<file path="src/rtl/rgb_sequencer.sv">
// RGB LED pattern sequencer: OFF, SOLID, RAINBOW and BLINK patterns selected by a valid/ready
// command. All outputs are registered and follow the state register by one cycle.
module rgb_sequencer #(
   parameter int unsigned CLK_HZ        = 12000000,
   parameter int unsigned DWELL_W       = 24,
   parameter int unsigned DWELL_DEFAULT = CLK_HZ
) (
   input  logic               clk,
   input  logic               rst,
   input  logic               cmd_valid,
   output logic               cmd_ready,
   input  logic [1:0]         cmd_mode,
   input  logic [2:0]         cmd_color,
   input  logic [DWELL_W-1:0] cmd_dwell,
   output logic               RGB_R,
   output logic               RGB_G,
   output logic               RGB_B,
   output logic               step
);

   typedef enum logic [2:0] {
      StOff,
      StLoad,
      StSolid,
      StRainbow,
      StBlinkOn,
      StBlinkOff
   } state_e;

   localparam logic [1:0] ModeOff     = 2'd0;
   localparam logic [1:0] ModeSolid   = 2'd1;
   localparam logic [1:0] ModeRainbow = 2'd2;
   localparam logic [1:0] ModeBlink   = 2'd3;

   localparam logic [DWELL_W-1:0] DwellOne = {{(DWELL_W-1){1'b0}}, 1'b1};
   localparam logic [DWELL_W-1:0] DwellRst = DWELL_W'(DWELL_DEFAULT);

   function automatic logic [2:0] rainbow_color(input logic [2:0] idx);
      logic [2:0] col;
      case (idx)
         3'd0:    col = 3'b100;
         3'd1:    col = 3'b110;
         3'd2:    col = 3'b010;
         3'd3:    col = 3'b011;
         3'd4:    col = 3'b001;
         3'd5:    col = 3'b101;
         default: col = 3'b000;
      endcase
      return col;
   endfunction

   state_e             state_q, state_d;
   logic [DWELL_W-1:0] cnt_q, cnt_d;
   logic [DWELL_W-1:0] dwell_q, dwell_d;
   logic [2:0]         idx_q, idx_d;
   logic [1:0]         mode_q, mode_d;
   logic [2:0]         color_q, color_d;
   logic [2:0]         rgb_q, rgb_d;
   logic               step_q, step_d;
   logic               ready_q, ready_d;
   logic               adv_q, adv_d;

   logic               accept;
   logic               terminal;
   logic [DWELL_W-1:0] dwell_m1;

   always_comb begin
      accept   = cmd_valid && ready_q;
      // A dwell of 0 behaves like 1: terminal count is reached on every counted cycle.
      dwell_m1 = (dwell_q == '0) ? '0 : dwell_q - DwellOne;
      terminal = (cnt_q == dwell_m1);

      state_d = state_q;
      cnt_d   = cnt_q;
      dwell_d = dwell_q;
      idx_d   = idx_q;
      mode_d  = mode_q;
      color_d = color_q;
      ready_d = !accept;
      adv_d   = 1'b0;
      step_d  = adv_q;

      unique case (state_q)
         StOff, StBlinkOff: rgb_d = 3'b000;
         StSolid, StBlinkOn: rgb_d = color_q;
         StRainbow:          rgb_d = rainbow_color(idx_q);
         default:            rgb_d = rgb_q;
      endcase

      // An accept preempts everything, including a terminal count on the same edge.
      if (accept) begin
         state_d = StLoad;
         mode_d  = cmd_mode;
         color_d = cmd_color;
         dwell_d = cmd_dwell;
      end else begin
         unique case (state_q)
            StLoad: begin
               cnt_d = '0;
               idx_d = 3'd0;
               unique case (mode_q)
                  ModeOff:     state_d = StOff;
                  ModeSolid:   state_d = StSolid;
                  ModeRainbow: state_d = StRainbow;
                  ModeBlink:   state_d = StBlinkOn;
                  default:     state_d = StOff;
               endcase
            end
            StRainbow: begin
               if (terminal) begin
                  cnt_d = '0;
                  adv_d = 1'b1;
                  idx_d = (idx_q == 3'd5) ? 3'd0 : idx_q + 3'd1;
               end else begin
                  cnt_d = cnt_q + DwellOne;
               end
            end
            StBlinkOn, StBlinkOff: begin
               if (terminal) begin
                  cnt_d   = '0;
                  adv_d   = 1'b1;
                  state_d = (state_q == StBlinkOn) ? StBlinkOff : StBlinkOn;
               end else begin
                  cnt_d = cnt_q + DwellOne;
               end
            end
            default: ;
         endcase
      end
   end

   always_ff @(posedge clk) begin
      if (rst) begin
         state_q <= StOff;
         cnt_q   <= '0;
         dwell_q <= DwellRst;
         idx_q   <= 3'd0;
         mode_q  <= ModeOff;
         color_q <= 3'b000;
         rgb_q   <= 3'b000;
         step_q  <= 1'b0;
         ready_q <= 1'b0;
         adv_q   <= 1'b0;
      end else begin
         state_q <= state_d;
         cnt_q   <= cnt_d;
         dwell_q <= dwell_d;
         idx_q   <= idx_d;
         mode_q  <= mode_d;
         color_q <= color_d;
         rgb_q   <= rgb_d;
         step_q  <= step_d;
         ready_q <= ready_d;
         adv_q   <= adv_d;
      end
   end

   assign cmd_ready = ready_q;
   assign RGB_R     = rgb_q[2];
   assign RGB_G     = rgb_q[1];
   assign RGB_B     = rgb_q[0];
   assign step      = step_q;

endmodule

</file>
<file path="config.mk">
export PLATFORM = ihp-sg13g2
export DESIGN_NAME = rgb_sequencer
export DESIGN_NICKNAME = d
export VERILOG_FILES = /design/src/rtl/rgb_sequencer.sv
export SDC_FILE = /design/constraint.sdc
export NUM_CORES = 1
export LEC_CHECK = 0
export BUFFER_PORTS_ARGS = -buffer_cell sg13g2_buf_2
export CORE_ASPECT_RATIO = 0.8
export CORE_UTILIZATION = 45
export DETAILED_ROUTE_END_ITERATION = 6
export RECOVER_POWER = 100
export SYNTH_ARGS = -nofsm -noshare
export SYNTH_HDL_FRONTEND = slang
export SYNTH_SLANG_ARGS = --single-unit
</file>
<file path="constraint.sdc">
create_clock -name clk -period 3.5 [get_ports clk]
set_input_delay 0.7 -clock clk [delete_from_list [all_inputs] [get_ports clk]]
set_output_delay 0.7 -clock clk [all_outputs]
set_load 0.01 [all_outputs]
</file>
### After elaboration in Yosys (flattened, before gate mapping)

Index checks and enable logic that the tools add are counted.

| cells by class | value |
|---|---|
| $add $sub $neg | 3 |
| multipliers | 0 |
| divide/modulo/power cells | 0 |
| magnitude comparators | 0 |
| equal/unequal tests | 17 |
| shift operators | 0 |
| mux-type cells | 14 |
| bitwise operators | 2 |
| reduce and logical (&&, ||, !) cells | 21 |

Operator list:

| operator | number |
|---|---|
| $mux 24 | 2 |
| $pmux 24 s2 | 1 |
| $add 24x1->24 const B | 1 |
| $eq 24x24->1 | 1 |
| $logic_not 24->1 | 1 |
| $sub 24x1->24 const B | 1 |
| $pmux 3 s6 | 1 |
| $eq 3x2->1 const B | 4 |
| $eq 3x3->1 const B | 4 |
| $pmux 3 s2 | 2 |
| $pmux 3 s4 | 1 |
| $mux 3 | 3 |
| $pmux 3 s3 | 1 |
| $reduce_or 2->1 | 4 |
| $eq 3x1->1 const B | 2 |
| $logic_not 3->1 | 2 |
| $reduce_and 2->1 | 3 |
| $reduce_bool 2->1 | 3 |
| $reduce_bool 3->1 | 2 |
| $reduce_or 3->1 | 2 |
| $eq 2x2->1 const B | 2 |
| $ne 2x2->1 const B | 2 |
| $add 3x1->3 const B | 1 |
| $mux 1 | 3 |
| other kinds (7) | 8 |

| word-level totals | value |
|---|---|
| register bits | 65 |
| latch bits | 0 |
| bits in writable memories | 0 |
| memory bits (read-only) | 0 |
| bits of input ports | 32 |
| output and inout bits | 5 |
| logic and storage cells | 68 |
| memories kept | 0 |

### Logic depth before layout (Yosys ltp)

Gate-level depths: netlist of run 1.

| depth | value |
|---|---|
| word-level depth | 6 |
| mapped depth | 14 |
| depth with buffers taken out | 9 |

### Least setup slack after synthesis of run 1

No wires, ideal clock.

| timing | value |
|---|---|
| path kind | input-to-reg |
| start point | in cmd_valid |
| end point | reg cnt_q[23] |
| setup time | 0.138 ns |
| arrival time | 2.051 ns |
| data required time | 3.362 ns |
| slack | 1.311 ns |
| stages | 10 |
| buffers on the path | 2 |
| cell sequence | a221oi_1 buf_2 and4_1 buf_2 nand4_1 nor4_2 nand3_1 or2_1 or2_1 a221oi_1 |

| on the way | value |
|---|---|
| word-level cells in the longest chain between the ends | 3 |

Ends and longest elaborated chain:

| what | line | RTL |
|---|---|---|
| start, declared | 10 | `input logic cmd_valid,` |
| $logic_and 1x1->1 | 68 | `accept = cmd_valid && ready_q;` |
| $not 1->1 (no source line) | - |  |
| $reduce_and 2->1 (no source line) | - |  |
| end signal, assigned | 146 | `cnt_q <= cnt_d;` |
| end, declared | 53 | `logic [DWELL_W-1:0] cnt_q, cnt_d;` |

No other way between the ends.
A chain may end at the register's enable or synchronous reset.

### Worst setup path in the final report of run 1

| timing | value |
|---|---|
| start point | reg dwell_q[0] |
| end point | reg cnt_q[5] |

| on the way | value |
|---|---|
| word-level cells in the longest chain between the ends | 5 |
| elaborated cells between the ends (all ways) | 6 |
| classes of those cells | add/sub: 1; eq/ne: 1; mux: 3; reduce/logical: 1 |

Ends and longest elaborated chain:

| what | line | RTL |
|---|---|---|
| start, declared | 54 | `logic [DWELL_W-1:0] dwell_q, dwell_d;` |
| start signal, assigned | 136 | `dwell_q <= DwellRst;` |
| start signal, assigned | 147 | `dwell_q <= dwell_d;` |
| $sub 24x1->24 or $logic_not 24->1 (tied branches) | 70 | `dwell_m1 = (dwell_q == '0) ? '0 : dwell_q - DwellOne;` |
| $mux 24 (*) | 70 |  |
| $eq 24x24->1 (*) | 71 | `terminal = (cnt_q == dwell_m1);` |
| $mux 24 (*) | 110, 119 |  |
| $pmux 24 s2 (*) | 97 | `unique case (state_q)` |

Every way passes the cells marked *; elsewhere a longest branch is shown, timed or not.

==> flow_metrics.tcl, run 1 <==
set metrics [dict create \
    outcome "finished, violations left" \
    violations "max-fanout violations" \
    crit_required_ns 3.65 \
    cts_setup_buffers 0 \
    fin_crit_ns 2.75 \
    tightest_slew_ns 0.644 \
    core_area_um2 18700 \
    cts_root_buffer "buf_8" \
    ys_seq_elements 65 \
    area_delta_synth_final_pct 14.1 \
    drc 0 \
    irDropWorstVdd_mv 2.84 \
    hold_violations 0 \
    first_global_vias 4374 \
    final_core_util_pct 52.9 \
    cts_tree "done" \
    wirelength_um 17200 \
    setup_viol 0 \
    synth_ff_type "dfrbpq_1" \
    fin_nets 740 \
    die_w_um 190 \
    worstPathArrival_ns 2.90 \
    grt_pass1_wl_um 28100 \
    io_pins 37 \
    clock_latency_ns 0.30 \
    end_kind "register" \
    row_count 32 \
    cts.sinks 65 \
    slew_viol_final 0 \
    cp-start-kind "register" \
    ctsHoldBuffers 0 \
    setup_tns_ns 0 \
    cp_max_fo 8 \
    final_common_cell "nand2_1" \
    clock_skew_ns 0.0173 \
    synthCells 618 \
    clk_pin_slew_ns 0.03 \
    synth_area_leaders "dfrbpq_1 37%, nand2_1 6.4%, a21oi_1 5.7%, a221oi_1 3.9%, buf_1 3.8%" \
    drv_fanout 1 \
    initial_core_util_pct 46.3 \
    antenna_found_initial 0 \
    synth.yosys.seq_area_share_pct 36.8 \
    p_leak_nw 598 \
    slew_headroom_pct 74.3 \
    max_freq_mhz 364 \
    hold_path_class "reg2reg" \
    vias_per_cell 6.23 \
    p_per_area_nw_per_um2 214 \
    syn_area_per_cell_um2 14.0 \
    vias 4491 \
    drt_iter0_markers 344 \
    yosysTopAreaCell "dfrbpq_1" \
    route.metal3.wl_um 7820 \
    yosysTopAreaCellShare_pct 36.8 \
    multi_input_area_um2 4680 \
    maxCapViolations 0 \
    wl_metal2_um 8560 \
    drt_first_pass_iters 4 \
    dp_cells 689 \
    synth_cell_types 34 \
    postCtsResizedCells 0 \
    grt_max_degree 17 \
    port-buffer-count 36 \
    overflow 0 \
    layout_common_cells "76 x nand2_1, 65 x dfrbpq_1, 65 x tiehi" \
    routedWlPerCell_um 23.9 \
    die_area_um2 30300 \
    antenna_cells 0 \
    critPathKind "reg2reg" \
    dr.max_layer_used "Metal4" \
    tap_cells 0 \
    synth_area_um2 8660 \
    seq_area_um2 3180 \
    worstHoldPathCells 1 \
    gr-usage-all-layers_pct 7.96 \
    hpwl_um 13700 \
    fin_cells 721 \
    numCtsBuffers 17 \
    wl_metal4_um 825 \
    yosysWarnings 1 \
    drtAntennaViolNets 0 \
    clock_path_buffers 2 \
    fp.dieH_um 159 \
    drive_gt1_share_pct 6.93 \
    gp_congestion 0.488 \
    fillers 1071 \
    fin_crit_sh_pct 78.5 \
    worstRegToRegCells 12 \
    h-tree-depth 4 \
    grt_setup_unrepaired "no" \
]
critical path, stage by stage, from the launching register on:
cell      delay (ns)
dfrbpq_1        0.19
buf_1           0.13
nor3_1          0.19
nand4_1         0.34
nor2_1          0.37
o21ai_1         0.14
a221oi_1        0.23
and4_1          0.26
nand4_1         0.13
nand3b_1        0.18
buf_1           0.15
buf_1           0.18
a221oi_1        0.11
Yosys cell counts, drive strengths merged (20+ instances only):
master and number:
a21oi 54, a221oi 23, buf 68, dfrbpq 65, inv 22, nand2 76
nand2b 32, nand3 22, nand4 23, nor2 31, nor3 20, o21ai 31
or2 20
sequential cells by signal, summed over array words and instances, names as in the netlist:
name       cells
rgb_q          3
dwell_q       24
cmd_ready      1
step           1
mode_q         2
adv_q          1
idx_q          3
state_q        3
cnt_q         24
color_q        3
logic make-up after synthesis:
family,synth area share (%)
compound gates,14.2
other cells,0.0838
flops,36.8
buf+inv,9.09
simple gates,33.2
mux,2.30
xor+xnor,4.36
where the power goes:
part | switching (mW) | internal [mW]
sequential | 0.0144 | 1.01
clock | 0.280 | 0.696
combinational | 0.0663 | 0.0456
total | 0.361 | 1.76
through the flow:
| stage | cell area (um^2) | hold WS [ns] | power [mW] | worst slack, ns |
|---|---|---|---|---|
| final | 9880 | 0.270 | 2.12 | 0.751 |
| after global routing | 9880 | 0.293 | 2.20 | 0.363 |
| after CTS | 9900 | 0.280 | 2.14 | 0.847 |
| after detailed placement | 9070 | 0.266 | 1.15 | 0.748 |
| after global placement | 9070 | 0.271 | 1.14 | 0.859 |
| after floorplan | 9130 | 0.246 | 1.12 | 1.31 |
metal layers:
| metal | up-vias | GRT usage [%] |
|---|---|---|
| Metal5 | - | 0 |
| Metal1 | 2328 | - |
| Metal3 | 159 | 12.9 |
| Metal2 | 2004 | 19.6 |
| Metal4 | 0 | 0 |
cell type report:
class	count	share of cell area, %
sequential	65	32.2
inverter	22	1.21
multi-input combinational	462	47.3
clock inverter	15	0.826
tie	65	4.77
clock buffer	17	7.58
timing repair buffer	75	6.04
path summary, 6_finish.rpt:
kind	endpoint	slack, ns	startpoint
worst min register to register	step	0.27	adv_q
worst max-delay path	cnt_q[5]	0.75	dwell_q[0]
worst max register to register	cnt_q[5]	0.75	dwell_q[0]
worst min-delay path	step	0.27	adv_q
Note: power is estimated with default switching activity, not from simulation.
==> run 2, diff against run 1 <==
--- a/config.mk
+++ b/config.mk
@@ -9,6 +9,7 @@
 export CORE_ASPECT_RATIO = 0.8
 export CORE_UTILIZATION = 45
 export DETAILED_ROUTE_END_ITERATION = 6
+export PLACE_DENSITY = 0.66
 export RECOVER_POWER = 100
 export SYNTH_ARGS = -nofsm -noshare
 export SYNTH_HDL_FRONTEND = slang
==> constraint.sdc (replaced) <==
create_clock -name clk -period 2.34 [get_ports clk]
set_input_delay 0.468 -clock clk [delete_from_list [all_inputs] [get_ports clk]]
set_output_delay 0.468 -clock clk [all_outputs]
set_load 0.01 [all_outputs]
==> flow_metrics.tcl, run 2 (synthesis results as in run 1) <==
set metrics [dict create \
    outcome "finished, violations left" \
    violations "max-fanout violations" \
    tap_cells 0 \
    ctsHoldBuffers 0 \
    fin_crit_ns 2.21 \
    cp_max_fo 8 \
    p_per_area_nw_per_um2 315 \
    wl_metal4_um 695 \
    postCtsResizedCells 0 \
    drtAntennaViolNets 0 \
    cts_root_buffer "buf_8" \
    finalPower_mw 3.18 \
    final_core_util_pct 53.9 \
    first_global_vias 4518 \
    antenna_cells 0 \
    p_leak_nw 586 \
    cts_tree "done" \
    dr.max_layer_used "Metal5" \
    slowest_delay_ns 0.26 \
    clock_latency_ns 0.30 \
    clock_skew_ns 0.00832 \
    fp.dieH_um 159 \
    row_count 32 \
    port-buffer-count 36 \
    antenna_found_initial 0 \
    critPathKind "reg2reg" \
    gp_congestion 0.507 \
    overflow 0 \
    drc 0 \
    die_area_um2 30300 \
    crit_path_cell_trace "nor4_2, buf_2, and3_2, nand3_1, xor2_1, a221oi_1, and4_2, nand4_1, nand3b_1, buf_8, buf_1, a221oi_1" \
    hold_violations 0 \
    hold_path_class "reg2reg" \
    maxCapViolations 0 \
    max_freq_mhz 453 \
    critPathTopFamily "simple AND/OR/NAND/NOR gates" \
    clock_path_buffers 2 \
    wl_metal2_um 8500 \
    drv_fanout 1 \
    route.metal3.wl_um 8030 \
    fin_nets 752 \
    h-tree-depth 4 \
    io_pins 37 \
    regToRegSetupSlack_ns 0.13 \
    die_w_um 190 \
    drt_first_pass_iters 4 \
    initial_core_util_pct 46.3 \
    worstPathArrival_ns 2.36 \
    hpwl_um 13500 \
    end_kind "register" \
    slew_viol_final 0 \
    gr-usage-all-layers_pct 7.84 \
    setup_viol 0 \
    final_common_cell "nand2_1" \
    grt_pass1_wl_um 27700 \
    top_regs "cnt_q: 24 flops, dwell_q: 24 flops" \
    clk_pin_slew_ns 0.03 \
    irDropWorstVdd_mv 13.7 \
    wirelength_um 17300 \
    vias_per_cell 6.12 \
    routedWlPerCell_um 23.6 \
    slew_headroom_pct 87.9 \
    fin_crit_sh_pct 94.4 \
    crit_required_ns 2.50 \
    numCtsBuffers 17 \
    drt_iter0_markers 312 \
    crit_path_frequent_cell "a221oi_1" \
    core_area_um2 18700 \
    grt_max_degree 17 \
    vias 4489 \
    layout_common_cells "75 x nand2_1, 65 x dfrbpq_1, 65 x tiehi" \
    path_buf_inv 3 \
    tightest_slew_ns 0.304 \
    cts.sinks 65 \
    cp-start-kind "register" \
    slowest_stage "and4_2" \
    drive_gt1_share_pct 9.14 \
    area_delta_synth_final_pct 16.4 \
    cts_setup_buffers 0 \
]
==> run 2: cell types whose count changed in the layout (fill, tap and decap cells not counted), moves of 2 or more <==
cell / delta
buf_1: +4
buf_2: +5
buf_8: +3
nor3_1: -3
nor3_2: +3
nor4_1: -2
nor4_2: +2
==> run 2: cell type report <==
type	count	area, um^2
Fill cell	1076	8610
Tie cell	65	472
Inverter	22	120
Multi-Input combinational cell	462	4730
Timing Repair Buffer	87	742
Clock inverter	15	81.6
Clock buffer	17	749
Sequential cell	65	3180
==> run 2: routing by layer <==
| metal | global-route usage, % | vias to the layer above |
|---|---|---|
| Metal1 | - | 2362 |
| Metal5 | 0 | - |
| Metal3 | 13.2 | 130 |
| Metal2 | 18.5 | 1993 |
| Metal4 | 0.161 | 4 |
==> run 2: per-stage QoR <==
step                      cell area, um^2  worst slack [ns]  hold WS, ns  setup TNS [ns]  cells
after global routing                10100          -0.00182        0.292        -0.00182    733
after CTS                           10000            0.0432        0.282               0    733
after floorplan                      9130             0.382        0.246               0    682
after detailed placement             9210            0.0550        0.272               0    701
after global placement               9210             0.117        0.272               0    701
final                               10100             0.132        0.276               0    733
==> run 2: final timing paths <==
check,from,end,depth (start not counted)
max,dwell_q[11],cnt_q[14],12
min reg2reg,adv_q,step,1
min,adv_q,step,1
max reg2reg,dwell_q[11],cnt_q[14],12
==> run 2: report_power, final <==
group	switching, mW	internal (mW)	total, mW
clock network	0.422	1.04	1.46
registers	0.0218	1.52	1.54
logic	0.102	0.0735	0.176
==> run 3, diff against run 2 <==
--- a/config.mk
+++ b/config.mk
@@ -9,7 +9,7 @@
 export CORE_ASPECT_RATIO = 0.8
 export CORE_UTILIZATION = 45
 export DETAILED_ROUTE_END_ITERATION = 6
-export PLACE_DENSITY = 0.66
+export PLACE_DENSITY_LB_ADDON = 0.12
 export RECOVER_POWER = 100
 export SYNTH_ARGS = -nofsm -noshare
 export SYNTH_HDL_FRONTEND = slang
==> flow_metrics.tcl, run 3 (synthesis results as in run 1) <==
set metrics [dict create \
    drt_iter0_markers 299 \
    cts_tree "done" \
    finalPower_mw 3.19 \
    area_delta_synth_final_pct 17.2 \
    r2r-end "cnt_q[5]" \
    port-buffer-count 36 \
    slew_headroom_pct 89.2 \
    end_kind "register" \
    cp-start-kind "register" \
    top_regs "cnt_q: 24 flops, dwell_q: 24 flops" \
    worstPathArrival_ns 2.40 \
    fin_cells 743 \
    h-tree-depth 4 \
    vias_per_cell 6.11 \
    clock_path_buffers 2 \
    grt_setup_unrepaired "no" \
    final_core_util_pct 54.3 \
    setup_tns_ns 0 \
    cts.sinks 65 \
    holdPathEnd "step" \
    antenna_cells 0 \
    critPathKind "reg2reg" \
    fp.dieH_um 159 \
    slew_viol_final 0 \
    drtAntennaViolNets 0 \
    irDropWorstVdd_mv 8.02 \
    grt_pass1_wl_um 27900 \
    core_area_um2 18700 \
    clock_latency_ns 0.30 \
    multi_input_area_um2 4720 \
    routedWlPerCell_um 22.9 \
    fin_crit_ns 2.25 \
    setup_viol 0 \
    hold_path_class "reg2reg" \
    r2r_start "dwell_q[11]" \
    fin_crit_sh_pct 96.3 \
    layout_common_cells "76 x nand2_1, 65 x dfrbpq_1, 65 x tiehi" \
    clock_skew_ns 0.00796 \
    maxCapViolations 0 \
    drt_first_pass_iters 4 \
    hold_start "adv_q" \
    overflow 0 \
    drive_gt1_share_pct 8.61 \
    first_global_vias 4562 \
    ctsHoldBuffers 0 \
    crit_required_ns 2.49 \
    hold_violations 0 \
    violations "max-fanout violations" \
    seq_area_um2 3180 \
    dp_cells 710 \
    fin_nets 762 \
    p_per_area_nw_per_um2 315 \
    regToRegSetupSlack_ns 0.09 \
    fillers 1098 \
    cts_root_buffer "buf_8" \
    tap_cells 0 \
    initial_core_util_pct 46.3 \
    final_common_cell "nand2_1" \
    io_pins 37 \
    die_area_um2 30300 \
    tightest_slew_ns 0.271 \
    drc 0 \
    drv_fanout 1 \
    antenna_found_initial 0 \
    worstHoldPathCells 1 \
    max_freq_mhz 444 \
    hpwl_um 13500 \
    numCtsBuffers 17 \
    gp_congestion 0.490 \
    grt_max_degree 17 \
    gr-usage-all-layers_pct 7.89 \
    p_leak_nw 577 \
    die_w_um 190 \
    row_count 32 \
    clk_pin_slew_ns 0.03 \
    cp_max_fo 8 \
    vias 4540 \
    outcome "finished, violations left" \
    wirelength_um 17000 \
    worstRegToRegCells 12 \
]
-- run 3: final cells by class --
cell class / count / area share (%)
inverters: 22 / 1.18
flip-flops and latches: 65 / 31.4
repair buffers: 97 / 8.15
multi-input cells: 462 / 46.5
clock buffers: 17 / 7.38
tie cells: 65 / 4.65
clock inverters: 15 / 0.804
-- run 3: stage by stage --
| step | area (um^2) | hold slack, ns | setup WS [ns] |
|---|---|---|---|
| after global placement | 9280 | 0.267 | 0.0901 |
| after global routing | 10200 | 0.297 | 0.00501 |
| final | 10200 | 0.272 | 0.0864 |
| after detailed placement | 9280 | 0.263 | 0.0841 |
| after floorplan | 9130 | 0.246 | 0.382 |
| after CTS | 10100 | 0.277 | 0.0787 |
-- run 3: power breakdown --
group	switching [mW]	internal (mW)
clock network	0.438	1.04
logic	0.104	0.0756
registers	0.0190	1.52
-- run 3: worst max-delay path by stage --
stage | from | end | depth (start not counted)
after floorplan | dwell_q[0] | cnt_q[17] | 14
after global placement | dwell_q[8] | cnt_q[5] | 12
after detailed placement | dwell_q[8] | cnt_q[5] | 12
after CTS | dwell_q[8] | cnt_q[5] | 12
after global routing | dwell_q[11] | cnt_q[5] | 12
final | dwell_q[11] | cnt_q[5] | 12
-- run 3: what timing repair did --
item,CTS,global route
hold endpoints to repair,0,0
endpoints found under the setup margin,0,26
setup buffers,0,1
gates resized for setup,0,5
-- run 3: metal layers --
| metal | vias to the layer above | wire, um | global-route usage, % |
|---|---|---|---|
| Metal5 | - | 0 | 0 |
| Metal2 | 2047 | 8310 | 18.4 |
| Metal4 | 2 | 520 | 0 |
| Metal1 | 2370 | - | - |
| Metal3 | 121 | 8200 | 13.6 |
-- run 3: critical path, stage by stage, from the launching register on --
cell and delay (ns):
dfrbpq_1 0.23, nor4_2 0.24, buf_1 0.19, and3_2 0.22, nand3_1 0.12, xor2_1 0.13
a221oi_1 0.23, and4_2 0.27, nand4_1 0.12, nand3b_1 0.11, buf_8 0.11, buf_8 0.08
a221oi_1 0.07
